===== config.mk =====
export PLATFORM = ihp-sg13g2
export DESIGN_NAME = hs4_tx_fifo_flat
export DESIGN_NICKNAME = d
export VERILOG_FILES = /design/src/rtl/hs4_tx_fifo_if.sv /design/src/rtl/hs4_tx_fifo.sv /design/src/flat_wrapper.sv
export SDC_FILE = /design/constraint.sdc
export NUM_CORES = 1
export LEC_CHECK = 0
export BUFFER_PORTS_ARGS = -buffer_cell sg13g2_buf_2
export CORE_UTILIZATION = 53
export DETAILED_ROUTE_END_ITERATION = 8
export PLACE_DENSITY = 0.78
export SLEW_MARGIN = 0
export SYNTH_ARGS = -nofsm -noshare
export SYNTH_HDL_FRONTEND = slang
export SYNTH_SLANG_ARGS = --single-unit

===== constraint.sdc =====
create_clock -name clk -period 1.1 [get_ports clk]
set_input_delay 0.165 -clock clk [delete_from_list [all_inputs] [get_ports clk]]
set_output_delay 0.165 -clock clk [all_outputs]
set_load 0.03 [all_outputs]

===== src/rtl/hs4_tx_fifo_if.sv =====
// Bundle of the write-side and 4-phase bundled-data signals of hs4_tx_fifo.
// The slave modport is the FIFO's view; the master modport is the environment's.
interface hs4_tx_fifo_if #(
  parameter int unsigned DATA_W = 32,
  parameter int unsigned DEPTH  = 4
);
  localparam int unsigned CntW = $clog2(DEPTH) + 1;

  logic              wr_en;
  logic [DATA_W-1:0] wr_data;
  logic              full;
  logic [CntW-1:0]   count;
  logic              ovf;
  logic [DATA_W-1:0] data;
  logic              req;
  logic              ack;
  logic              snt;
  logic              busy;

  modport master (
    output wr_en, wr_data, ack,
    input  full, count, ovf, data, req, snt, busy
  );

  modport slave (
    input  wr_en, wr_data, ack,
    output full, count, ovf, data, req, snt, busy
  );
endinterface


===== src/rtl/hs4_tx_fifo.sv =====
// Circular TX FIFO feeding a 4-phase bundled-data link; ack arrives asynchronously
// and is synchronized before the handshake FSM uses it.
module hs4_tx_fifo #(
  parameter int unsigned DATA_W      = 32,
  parameter int unsigned DEPTH       = 4,
  parameter int unsigned SYNC_STAGES = 2
) (
  input logic               clk,
  input logic               reset,
  hs4_tx_fifo_if.slave      bus
);
  localparam int unsigned PtrW = $clog2(DEPTH);
  localparam int unsigned CntW = $clog2(DEPTH) + 1;

  typedef enum logic [1:0] {StIdle, StReqHi, StReqLo} state_e;

  state_e                 state_q, state_d;
  logic [SYNC_STAGES-1:0] ack_sync_q, ack_sync_d;
  logic [PtrW-1:0]        wr_ptr_q, wr_ptr_d;
  logic [PtrW-1:0]        rd_ptr_q, rd_ptr_d;
  logic [CntW-1:0]        count_q, count_d;
  logic                   ovf_q, ovf_d;
  logic [DATA_W-1:0]      data_q, data_d;
  logic                   req_q, req_d;
  logic                   snt_q, snt_d;
  logic [DATA_W-1:0]      mem_q [DEPTH];
  logic [DATA_W-1:0]      mem_d [DEPTH];

  logic ack_s;
  logic full;
  logic wr_acc;
  logic pop;
  logic busy;

  assign ack_s  = ack_sync_q[SYNC_STAGES-1];
  // full uses the pre-pop count, so a write at the launch edge of a full FIFO is dropped.
  assign full   = (count_q == CntW'(DEPTH));
  assign wr_acc = bus.wr_en & ~full;

  always_comb begin
    ack_sync_d = {ack_sync_q[SYNC_STAGES-2:0], bus.ack};
    wr_ptr_d   = wr_acc ? wr_ptr_q + PtrW'(1) : wr_ptr_q;
    rd_ptr_d   = pop ? rd_ptr_q + PtrW'(1) : rd_ptr_q;
    ovf_d      = ovf_q | (bus.wr_en & full);
    count_d    = count_q;
    case ({wr_acc, pop})
      2'b10:   count_d = count_q + CntW'(1);
      2'b01:   count_d = count_q - CntW'(1);
      default: count_d = count_q;
    endcase
  end

  always_comb begin
    mem_d = mem_q;
    if (wr_acc) mem_d[wr_ptr_q] = bus.wr_data;
  end

  // Storage is not reset; only the pointers and count define validity.
  always_ff @(posedge clk) begin
    mem_q <= mem_d;
  end

  // State register.
  always_ff @(posedge clk) begin
    if (!reset) begin
      state_q    <= StIdle;
      ack_sync_q <= '0;
      wr_ptr_q   <= '0;
      rd_ptr_q   <= '0;
      count_q    <= '0;
      ovf_q      <= 1'b0;
      data_q     <= '0;
      req_q      <= 1'b0;
      snt_q      <= 1'b0;
    end else begin
      state_q    <= state_d;
      ack_sync_q <= ack_sync_d;
      wr_ptr_q   <= wr_ptr_d;
      rd_ptr_q   <= rd_ptr_d;
      count_q    <= count_d;
      ovf_q      <= ovf_d;
      data_q     <= data_d;
      req_q      <= req_d;
      snt_q      <= snt_d;
    end
  end

  // Next-state logic.
  always_comb begin
    state_d = state_q;
    case (state_q)
      StIdle:  if (count_q != '0) state_d = StReqHi;
      StReqHi: if (ack_s)         state_d = StReqLo;
      StReqLo: if (!ack_s)        state_d = StIdle;
      default: state_d = StIdle;
    endcase
  end

  // Output logic.
  always_comb begin
    pop    = 1'b0;
    busy   = (state_q != StIdle);
    req_d  = req_q;
    data_d = data_q;
    snt_d  = 1'b0;
    case (state_q)
      StIdle: begin
        if (count_q != '0) begin
          pop    = 1'b1;
          req_d  = 1'b1;
          data_d = mem_q[rd_ptr_q];
        end
      end
      StReqHi: if (ack_s)  req_d = 1'b0;
      StReqLo: if (!ack_s) snt_d = 1'b1;
      default: req_d = 1'b0;
    endcase
  end

  assign bus.full  = full;
  assign bus.count = count_q;
  assign bus.ovf   = ovf_q;
  assign bus.data  = data_q;
  assign bus.req   = req_q;
  assign bus.snt   = snt_q;
  assign bus.busy  = busy;
endmodule

===== src/flat_wrapper.sv =====
// flat-port wrapper written by rule: the top's interface ports become plain ports
module hs4_tx_fifo_flat 
#(
  parameter int unsigned DATA_W      = 32,
  parameter int unsigned DEPTH       = 4,
  parameter int unsigned SYNC_STAGES = 2
)
  (clk, reset, bus_wr_en, bus_wr_data, bus_ack, bus_full, bus_count, bus_ovf, bus_data, bus_req, bus_snt, bus_busy);
  hs4_tx_fifo_if #(.DATA_W(DATA_W), .DEPTH(DEPTH)) bus_i ();
  input logic clk;
  input logic reset;
  input wire logic [$bits(bus_i.wr_en)-1:0] bus_wr_en;
  input wire logic [$bits(bus_i.wr_data)-1:0] bus_wr_data;
  input wire logic [$bits(bus_i.ack)-1:0] bus_ack;
  output wire logic [$bits(bus_i.full)-1:0] bus_full;
  output wire logic [$bits(bus_i.count)-1:0] bus_count;
  output wire logic [$bits(bus_i.ovf)-1:0] bus_ovf;
  output wire logic [$bits(bus_i.data)-1:0] bus_data;
  output wire logic [$bits(bus_i.req)-1:0] bus_req;
  output wire logic [$bits(bus_i.snt)-1:0] bus_snt;
  output wire logic [$bits(bus_i.busy)-1:0] bus_busy;
  assign bus_i.wr_en = bus_wr_en;
  assign bus_i.wr_data = bus_wr_data;
  assign bus_i.ack = bus_ack;
  assign bus_full = bus_i.full;
  assign bus_count = bus_i.count;
  assign bus_ovf = bus_i.ovf;
  assign bus_data = bus_i.data;
  assign bus_req = bus_i.req;
  assign bus_snt = bus_i.snt;
  assign bus_busy = bus_i.busy;
  hs4_tx_fifo #(.DATA_W(DATA_W), .DEPTH(DEPTH), .SYNC_STAGES(SYNC_STAGES)) u_core (.clk(clk), .reset(reset), .bus(bus_i));
endmodule

======== Yosys cells after proc, flatten, opt, wreduce, memory -nomap -nowiden ========
Index checks and enable logic that the tools add are counted.
storage, ports and cells
  flip-flop bits (word level) ............. 174
  output and inout bits ................... 40
  logic and storage cells ................. 61
operators by class
  add/sub/neg operators ................... 4
  magnitude comparators ................... 3
  eq/ne operators ......................... 8
  mux-type cells .......................... 17
  bitwise logic cells ..................... 7
  reduce and logical (&&, ||, !) cells .... 9
operators by type and width
  operator                                                                       number
  128-bit bitwise mux                                                            1
  32-bit 2-to-1 mux                                                              3
  32-bit binary-select mux with 2-bit select                                     1
  32-bit demux with 2-bit select                                                 1
  3-bit greater-or-equal comparator (second input constant)                      2
  2-bit 2-to-1 mux                                                               3
  2-bit inverter with 3-bit output                                               2
  2-bit case mux with 3 select lines                                             1
  3-bit case mux with 2 select lines                                             1
  3-bit AND reduction                                                            2
  1-bit 2-to-1 mux                                                               5
  2-bit by 1-bit adder with 2-bit output (second input constant)                 2
  2-bit by 1-bit == test with 1-bit output (second input constant)               2
  2-bit == test (second input constant)                                          2
  2-bit by 1-bit inequality test with 1-bit output (second input constant)       2
  2-bit AND reduction                                                            2
  2-bit nonzero test                                                             2
  3-bit by 1-bit adder with 3-bit output (second input constant)                 1
  3-bit == test (second input constant)                                          1
  3-bit by 1-bit less-than comparator with 1-bit output (second input constant)  1
  1-bit case mux with 3 select lines                                             1
  3-bit nonzero test                                                             1
  3-bit by 1-bit subtractor with 3-bit output (second input constant)            1
  1-bit AND                                                                      2
  5 further kinds                                                                6

======== Logic depth before layout (Yosys ltp) ========
Gate-level depths: netlist (run 1).
  depth after elaboration ................. 6
  mapped depth ............................ 8
  depth with buffers taken out ............ 5

======== Worst setup path before layout (run 1) ========
No wires, ideal clock.
  path kind ............................... register to register
  start point ............................. register u_core.count_q[0] (netlist: u_core.bus.count[0])
  end point ............................... register u_core.mem_q[100] (netlist bit)
  setup time .............................. 0.122 ns
  arrival time ............................ 1.107 ns
  slack ................................... -0.129 ns
  stages on the path, launching flop included .. 7
  buffers on the path ..................... 2
  clock period less this slack ............ 1.229 ns
  cells stage by stage .................... dfrbpq_1 nand2b_2 o21ai_1 buf_4 nor3_2 buf_8 mux2_1
on the way
  word-level cells in the longest chain between the ends .. 3
RTL lines
  what                    line               text
  start, declared         hs4_tx_fifo.sv:21  logic [CntW-1:0] count_q, count_d;
  start signal, assigned  hs4_tx_fifo.sv:80  count_q <= count_d;
  3-bit == test           hs4_tx_fifo.sv:37  assign full = (count_q == CntW'(DEPTH));
  1-bit inverter          hs4_tx_fifo.sv:38  assign wr_acc = bus.wr_en & ~full;
  1-bit AND               hs4_tx_fifo.sv:38
  end signal, assigned    hs4_tx_fifo.sv:60  mem_q <= mem_d;
  end, declared           hs4_tx_fifo.sv:26  logic [DATA_W-1:0] mem_q [DEPTH];
No other way between the ends.
A chain may end at the register's enable or synchronous reset.

======== Worst setup path after layout (run 1) ========
  start point ............................. register u_core.count_q[0] (netlist: u_core.bus.count[0])
  end point ............................... register u_core.mem_q[19] (netlist bit)
Same word-level chain as after synthesis.

==> results of run 1 <==
==> registers in the layout, indices dropped and copies added, names as in the netlist <==
signal	count
u_core.bus.data	32
u_core.bus.snt	1
u_core.bus.req	1
u_core.wr_ptr_q	2
u_core.ack_sync_q	2
u_core.bus.ovf	1
u_core.mem_q	128
u_core.rd_ptr_q	2
u_core.bus.count	3
u_core.state_q	2
==> cell usage after synthesis (all sizes together) (2+ instances only) <==
master  instances  area share [%]
buf            34             3.9
inv             6            0.26
mux4           32             8.8
xor2            2            0.21
dfrbpq        174              61
mux2          129              17
a21oi           6            0.43
nor3            3            0.35
a21o           33             3.0
nor2           13            0.70
nand4           2            0.16
nand2b          3            0.23
and2           37             2.4
nand3           3            0.20
xnor2           2            0.21
o21ai           8            0.52
==> layer usage <==
layer   track usage [%]  vias up  wire [um]
Metal1                -     2561          -
Metal2             23.0     2159      14300
Metal3             12.6       47       9740
Metal4           0.0342        0        159
Metal5                0        -          0
==> per-stage QoR <==
step	hold slack, ns	TNS (ns)
after floorplan	0.249	-5.17
after global placement	0.254	-0.207
after detailed placement	0.260	-3.51
after CTS	0.000440	-0.0149
after global routing	0.00200	-1.46
final	0.0164	-0.0219
==> worst max path at each step <==
| stage | start | to | slack [ns] | cells past startpoint |
|---|---|---|---|---|
| after detailed placement | u_core.bus.count[0] | u_core.mem_q[119] | -0.07 | 6 |
| after CTS | u_core.bus.count[0] | u_core.mem_q[121] | -0.007 | 7 |
| after floorplan | u_core.bus.count[0] | u_core.mem_q[100] | -0.07 | 6 |
| after global routing | u_core.bus.count[0] | u_core.mem_q[19] | -0.06 | 7 |
| final | u_core.bus.count[0] | u_core.mem_q[19] | -0.01 | 7 |
| after global placement | u_core.bus.count[0] | u_core.mem_q[68] | -0.02 | 6 |
==> worst reg2reg max path, stage by stage (launching register included) <==
cell,delay (ns)
dfrbpq_2,0.18
nand2b_2,0.09
o21ai_1,0.08
buf_4,0.11
nor3_2,0.14
buf_8,0.14
buf_8,0.10
mux2_1,0.16
==> power breakdown <==
part	internal (W)	switching, W
clock network	0.00435	0.00205
registers	0.0107	0.000584
logic	0.00182	0.00107
total	0.0169	0.00371
==> layout make-up <==
cell class | instances | area [um2] | share of cell area (%)
clock inverters | 14 | 76.2 | 0.406
repair buffers | 187 | 2530 | 13.5
flip-flops and latches | 174 | 8530 | 45.5
inverters | 6 | 38.1 | 0.203
multi-input cells | 279 | 4820 | 25.7
tie cells | 174 | 1260 | 6.73
clock buffers | 49 | 1500 | 8.02
==> cell families after synthesis <==
logic type	share of synthesized area, %
flip-flops	61.2
XOR/XNOR	0.417
AND/OR/NAND/NOR	4.45
buffers and inverters	4.19
AO/OA/AOI/OAI	4.06
multiplexers	25.6
other	0.0521
==> cells in the final DEF, fill, tap and decap left out, drive strengths merged, types with 3 or more instances in the layout <==
| cell type | instances |
|---|---|
| a21o | 33 |
| a21oi | 6 |
| and2 | 37 |
| buf | 207 |
| dfrbpq | 174 |
| dlygate4sd3 | 29 |
| inv | 20 |
| mux2 | 129 |
| mux4 | 32 |
| nand2b | 3 |
| nand3 | 3 |
| nor2 | 13 |
| nor3 | 3 |
| o21ai | 8 |
| tiehi | 174 |
==> repair_timing <==
item,CTS,global route
endpoints found under the setup margin,120,91
gates resized for setup,14,15
setup buffers,14,4
hold endpoints to repair,49,18
hold buffers,22,7
pin swaps,3,2
==> impl_metrics.json, run 1 <==
{
  "status": "complete, but fails checks",
  "violations": "max-fanout violations, negative setup slack",
  "grt_antenna_before_repair": 0,
  "drive_gt1_share_pct": 23.0,
  "max-cap-violations": 0,
  "drv_slew": 0,
  "io-pin-count": 76,
  "area_delta_synth_final_pct": 34.7,
  "grt_max_degree": 17,
  "via_count": 4767,
  "arrival_ns": 1.37,
  "gp_congestion": 0.497,
  "cts_tree": "built",
  "crit_chain": "nand2b_2, o21ai_1, buf_4, nor3_2, buf_8, buf_8, mux2_1",
  "crit_required_ns": 1.36,
  "synth_area_um2": 13900,
  "fin_total_pwr_w": 0.0206,
  "route.detailed.drc": 0,
  "fill_cells": 976,
  "dr.pass1.iters": 4,
  "instances_no_fill": 883,
  "chipWidth_um": 197,
  "cp_slowest_cell": "dfrbpq_2",
  "setup_violations": 4,
  "min_period_over_period_pct": 101,
  "synth_ff_type": "dfrbpq_1",
  "drt_iter0_markers": 205,
  "design_area_um2": 18800,
  "ant_nets": 0,
  "grt-ovfl-total": 0,
  "grt_pass1_vias": 5293,
  "power.density_nw_per_um2": 1100,
  "clock_skew_ns": 0.0149,
  "critPathCaptureType": "flip-flop",
  "final_nets": 907,
  "grtUsageTotal_pct": 8.61,
  "synth_cell_types": 32,
  "rows": 42,
  "rsz0062_at_grt": "yes",
  "hold_viol_final": 0,
  "p_leak_nw": 616,
  "fin_util_pct": 73.1,
  "hold_path_end": "u_core.mem_q[83]",
  "dieHeight_um": 197,
  "cts_buffer_depth": 3,
  "placed_cells": 775,
  "avgSynthCellArea_um2": 28.2,
  "ir_worst_vdd_mv": 22.7,
  "core_um2": 25700,
  "worstHoldPathType": "input pin to flip-flop",
  "cp_max_fo": 8,
  "critical_path_buf_inv_count": 3,
  "post-place-ws_ns": -0.0657,
  "drt-vias-per-instance": 5.40,
  "insertedDiodeCount": 0,
  "reg2reg_to": "u_core.mem_q[19]",
  "io_buffers": 75,
  "final.min_clock_period_ns": 1.11,
  "finalWirelength_mm": 24.2,
  "clockRootBuffer": "buf_8",
  "start_kind": "flip-flop",
  "min_from": "bus_wr_data[19]",
  "placed_cell_area_um2": 16400,
  "ys_warn_count": 1,
  "reg2regPathDepth": 7,
  "syn_inst": 494,
  "tap_cells": 0,
  "rr_startpoint": "u_core.bus.count[0]",
  "max-slew-margin-rel_pct": 92.6,
  "worst_path_largest_cell_delay_ns": 0.18,
  "clock_sinks": 174,
  "max_slew.worst_pin.slew_ns": 0.185,
  "whs_path_depth": 2,
  "synth-seq-cells": 174,
  "htree_levels": 5,
  "max_freq_ghz": 0.901,
  "dieArea_um2": 38900,
  "clk_latency_ns": 0.38,
  "start_util_pct": 54.2,
  "yosysSeqAreaShare_pct": 61.2,
  "critPathTopFamily": "buffers and inverters",
  "criticalPathCategory": "flip-flop to flip-flop",
  "layout_setup_ws_ns": -0.0101,
  "path_clk_slew_ns": 0.03,
  "numCtsBuffers": 49,
  "dp_hpwl_mm": 16.9,
  "fanout_violations": 1,
  "grt_pass1_wl_mm": 38.3,
  "crit_top_cell": "buf_8",
  "rrSetupSlack_ns": -0.01,
  "routedWlPerCell_um": 27.4
}
(Power assumes the default switching activity.)
==> run 2: changes to the inputs <==
Settings changed: CORE_UTILIZATION 53 to 55, PLACE_DENSITY 0.78 to unset, PLACE_DENSITY_LB_ADDON set to 0.08.
Clock period 1.1 ns to 1.15 ns, I/O delays scaled along.
==> run 2 against run 1 <==
The flow finishes with violations (max-fanout violations). Critical path depth is the same. Non-clock buffer count shrank 31. Sequential power shrank 4%. Global-route usage shrank 0.26 points. Setup slack gained 0.031 ns. Largest cell class unchanged.
==> impl_metrics.json, run 2 (same netlist as run 1, synthesis figures left out) <==
{
  "numCtsBuffers": 49,
  "grtUsageTotal_pct": 8.35,
  "arrival_ns": 1.38,
  "p_leak_nw": 557,
  "reg2regPathDepth": 7,
  "via_count": 4654,
  "area_delta_synth_final_pct": 30.8,
  "cp-startpoint": "u_core.bus.count[0]",
  "instances_no_fill": 852,
  "grt_pass1_wl_mm": 35.7,
  "max_freq_ghz": 0.886,
  "routedWlPerCell_um": 27.1,
  "chipWidth_um": 194,
  "ant_nets": 0,
  "finalWirelength_mm": 23.1,
  "drt_iter0_markers": 169,
  "setup_violations": 0,
  "final_common_cell": "tiehi",
  "dr.pass1.iters": 4,
  "grt_pass1_vias": 5164,
  "final_nets": 876,
  "final_cell_mix": "tiehi, dfrbpq_1, mux2_1",
  "fin_total_pwr_w": 0.0195,
  "dieArea_um2": 37700,
  "cp_slowest_cell": "dfrbpq_2",
  "max-slew-margin-rel_pct": 86.3,
  "grt-ovfl-total": 0,
  "status": "complete, but fails checks",
  "violations": "max-fanout violations",
  "clockRootBuffer": "buf_8",
  "ir_worst_vdd_mv": 13.3,
  "largest_register_ffs": 128,
  "regMostFlops": "u_core.mem_q",
  "worst_hold_slack_ns": 0.0246,
  "tap_cells": 0,
  "criticalPathCategory": "flip-flop to flip-flop",
  "hold_viol_final": 0,
  "dp_hpwl_mm": 16.8,
  "drt-vias-per-instance": 5.46,
  "rrSetupSlack_ns": 0.02,
  "io_buffers": 75,
  "core_um2": 24600,
  "gp_congestion": 0.484,
  "start_kind": "flip-flop",
  "crit_chain": "nand2b_2, o21ai_1, buf_2, nor3_2, buf_4, buf_8, mux2_1",
  "final.min_clock_period_ns": 1.13,
  "worstHoldPathType": "input pin to flip-flop",
  "clock_skew_ns": 0.00448,
  "cts_buffer_depth": 3,
  "layout_setup_ws_ns": 0.0212,
  "clock_sinks": 174,
  "route.detailed.drc": 0,
  "placed_cells": 764,
  "fill_cells": 982,
  "crit_required_ns": 1.40,
  "path_clk_slew_ns": 0.03,
  "drive_gt1_share_pct": 21.7,
  "post-place-ws_ns": -0.0143,
  "clk_latency_ns": 0.37,
  "htree_levels": 5,
  "reg2reg_to": "u_core.mem_q[113]",
  "max_slew.worst_pin.slew_ns": 0.344,
  "cts_tree": "built",
  "grt_antenna_before_repair": 0,
  "drv_slew": 0,
  "fanout_violations": 1,
  "io-pin-count": 76,
  "dieHeight_um": 194,
  "fin_setup_tns_ns": 0,
  "worst_path_largest_cell_delay_ns": 0.19,
  "start_util_pct": 56.6,
  "worstSetupEndpoint": "u_core.mem_q[113]",
  "max-cap-violations": 0,
  "power.density_nw_per_um2": 1070,
  "rr_startpoint": "u_core.bus.count[0]",
  "insertedDiodeCount": 0,
  "rows": 41,
  "rsz0062_at_grt": "yes",
  "min_period_over_period_pct": 98.2,
  "critPathCaptureType": "flip-flop",
  "grt_max_degree": 17,
  "cp_max_fo": 7
}
-- run 2: cell types whose count changed in the layout (fill, tap and decap cells not counted), sizes merged --
cell	delta
dlygate4sd3	-12
buf	-19
-- run 2: stage by stage --
step / cell area [um2] / util [%]
after floorplan: 15200 / -
after global placement: 16200 / 65.8
after detailed placement: 16200 / 65.8
after CTS: 18100 / 73.5
after global routing: 18200 / 74.0
final: 18200 / 74.0
-- run 2: area by class of cell --
type / instances / area [um2] / area share [%]
clock buffer: 49 / 1500 / 8.25
clock inverter: 14 / 76.2 / 0.418
inverter: 6 / 38.1 / 0.209
multi-input combinational: 279 / 4820 / 26.4
sequential: 174 / 8530 / 46.8
tie: 174 / 1260 / 6.93
timing repair buffer: 156 / 2000 / 11.0
-- run 2: repair_timing --
action | CTS | global route
endpoints found under the setup margin | 46 | 109
setup buffers | 1 | 7
hold buffers | 14 | 3
pin swaps | 1 | 3
hold endpoints to repair | 21 | 8
gates resized for setup | 7 | 5
-- run 2: worst min path at each step --
stage,slack [ns],startpoint,cells past startpoint,endpoint
after floorplan,0.25,u_core.ack_sync_q[0],1,u_core.ack_sync_q[1]
after global placement,0.25,u_core.ack_sync_q[0],1,u_core.ack_sync_q[1]
after detailed placement,0.25,u_core.ack_sync_q[0],1,u_core.ack_sync_q[1]
after CTS,0.001,bus_wr_data[8],2,u_core.mem_q[40]
after global routing,0.001,bus_wr_data[24],2,u_core.mem_q[120]
final,0.02,bus_wr_data[10],2,u_core.mem_q[74]
-- run 2: worst max-delay path: cells and delay by family, from the launching register on --
| kind | cells | cell delay [ns] |
|---|---|---|
| mux | 1 | 0.17 |
| simple gates | 2 | 0.22 |
| compound gates | 1 | 0.06 |
| buf+inv | 3 | 0.37 |
| flops | 1 | 0.19 |
-- run 2: layer usage --
metal   vias up  wire length [um]  share of wire [%]  track usage [%]
Metal5        -                 0                  0                0
Metal4        0               253                1.1                0
Metal3       42              9590                 42             12.7
Metal2     2112             13200                 57             21.6
Metal1     2500                 -                  -                -
-- run 2: power breakdown --
part           internal, W  total, W  switching [W]
clock              0.00416   0.00612        0.00195
combinational      0.00163   0.00259       0.000961
sequential          0.0102    0.0108       0.000547
total               0.0160    0.0195        0.00346
==> run 3: changes to the inputs <==
Settings changed: CORE_MARGIN set to 20, CORE_UTILIZATION 55 to 58.
==> run 3 against run 2 <==
The flow still finishes with violations (max-fanout violations). Critical path depth shrank 3. Utilization grew 3.5 points. Count of clock-buffer cells in the layout is the same. Wire length grew 2.9%. Largest cell class unchanged. Highest routed layer unchanged.
==> impl_metrics.json, run 3 (same netlist as run 1, synthesis figures left out) <==
{
  "fill_cells": 886,
  "clock_skew_ns": 0.00779,
  "insertedDiodeCount": 0,
  "dieArea_um2": 38000,
  "io_buffers": 75,
  "start_kind": "flip-flop",
  "route.detailed.drc": 0,
  "grtUsageTotal_pct": 8.42,
  "dp_hpwl_mm": 17.5,
  "status": "complete, but fails checks",
  "ant_nets": 0,
  "violations": "max-fanout violations",
  "gp_congestion": 0.521,
  "setup_violations": 0,
  "final_common_cell": "tiehi",
  "drv_slew": 0,
  "post-place-ws_ns": 0.0109,
  "min_period_over_period_pct": 96.3,
  "grt_pass1_wl_mm": 36.5,
  "grt_pass1_vias": 5127,
  "ir_worst_vdd_mv": 6.56,
  "max_slew.worst_pin.slew_ns": 0.196,
  "critPathCaptureType": "output pin",
  "arrival_ns": 0.94,
  "drt-vias-per-instance": 5.46,
  "clock_sinks": 174,
  "hold_viol_final": 0,
  "routedWlPerCell_um": 27.7,
  "grt-ovfl-total": 0,
  "via_count": 4681,
  "grt_max_degree": 17,
  "max_freq_ghz": 0.903,
  "final_nets": 881,
  "start_util_pct": 59.6,
  "finalWirelength_mm": 23.7,
  "cts_tree": "built",
  "max-slew-margin-rel_pct": 92.2,
  "worstHoldPathType": "input pin to flip-flop",
  "fin_util_pct": 77.5,
  "chipWidth_um": 195,
  "clockRootBuffer": "buf_8",
  "dieHeight_um": 195,
  "final_cell_mix": "tiehi, dfrbpq_1, mux2_1",
  "dr.pass1.iters": 4,
  "drt_iter0_markers": 199,
  "rsz0062_at_grt": "yes",
  "io-pin-count": 76,
  "area_delta_synth_final_pct": 30.1,
  "criticalPathCategory": "flip-flop to output pin",
  "final.min_clock_period_ns": 1.11,
  "wl_metal4_um": 280,
  "core_um2": 23400,
  "regMostFlops": "u_core.mem_q",
  "max-cap-violations": 0,
  "layout_setup_ws_ns": 0.0421,
  "p_leak_nw": 483,
  "drive_gt1_share_pct": 22.6,
  "crit_required_ns": 0.98,
  "path_clk_slew_ns": 0.03,
  "fanout_violations": 1,
  "tap_cells": 0,
  "metal3_wirelength_mm": 9.76,
  "clk_latency_ns": 0.37,
  "numCtsBuffers": 49,
  "cts_buffer_depth": 3,
  "htree_levels": 5,
  "rows": 40,
  "wl_metal2_mm": 13.7,
  "largest_register_ffs": 128,
  "power.density_nw_per_um2": 1080,
  "cp_max_fo": 2,
  "grt_antenna_before_repair": 0
}
## run 3: cell count changes in the layout (fill, tap and decap cells not counted)
| cell | previous run | this run |
|---|---|---|
| nor2b_2 | 0 | 1 |
| nor2b_1 | 1 | 0 |
| buf_4 | 9 | 14 |
| buf_1 | 23 | 29 |
| dfrbpq_1 | 171 | 169 |
| buf_16 | 20 | 17 |
| buf_8 | 54 | 53 |
| buf_2 | 82 | 87 |
| dlygate4sd3_1 | 17 | 10 |
| dfrbpq_2 | 3 | 5 |
## run 3: timing repair
| action | CTS | global route |
|---|---|---|
| endpoints found under the hold margin | 10 | 5 |
| endpoints found under the setup margin | 3 | 64 |
| gates resized for setup | 5 | 14 |
| pin swaps | 1 | 4 |
| hold buffers | 7 | 3 |
| setup buffers | 1 | 15 |
## run 3: area by class of cell
type | instances | area, um2 | area share [%]
multi-input combinational | 279 | 4820 | 26.6
clock buffer | 49 | 1500 | 8.30
sequential | 174 | 8530 | 47.1
tie | 174 | 1260 | 6.97
inverter | 6 | 38.1 | 0.210
clock inverter | 14 | 76.2 | 0.421
timing repair buffer | 161 | 1880 | 10.4
## run 3: routing by layer
metal	vias to the layer above	track usage [%]	part of all wire, %
Metal1	2507	-	-
Metal2	2123	22.0	58
Metal3	51	12.7	41
Metal4	0	0	1.2
Metal5	-	0	0
## run 3: worst max-delay path, cell delays in order (launching register included)
cell      delay (ns)
dfrbpq_2        0.18
nand2b_2        0.10
buf_1           0.09
nor2_2          0.09
buf_8           0.11
## run 3: final timing paths
check,start,end,slack [ns],cells after the start
setup / recovery,u_core.bus.count[0],bus_full,0.04,4
hold reg to reg,u_core.ack_sync_q[0],u_core.ack_sync_q[1],0.26,1
hold / removal,bus_wr_data[17],u_core.mem_q[49],0.02,2
setup reg to reg,u_core.bus.count[0],u_core.mem_q[117],0.05,7
## run 3: power by group
group	internal [W]	switching (W)
combinational	0.00162	0.000988
sequential	0.0102	0.000544
clock	0.00416	0.00195
## run 3: metrics by stage
step	total power, W	area (um2)	instances	setup TNS (ns)	hold slack [ns]
floorplan	0.0126	15200	667	-0.667	0.249
global placement	0.0133	16200	768	0	0.251
detailed placement	0.0134	16200	768	0	0.258
CTS	0.0196	17900	839	0	0.000182
global route	0.0202	18100	857	-0.0379	0.000369
finish	0.0195	18100	857	0	0.0164
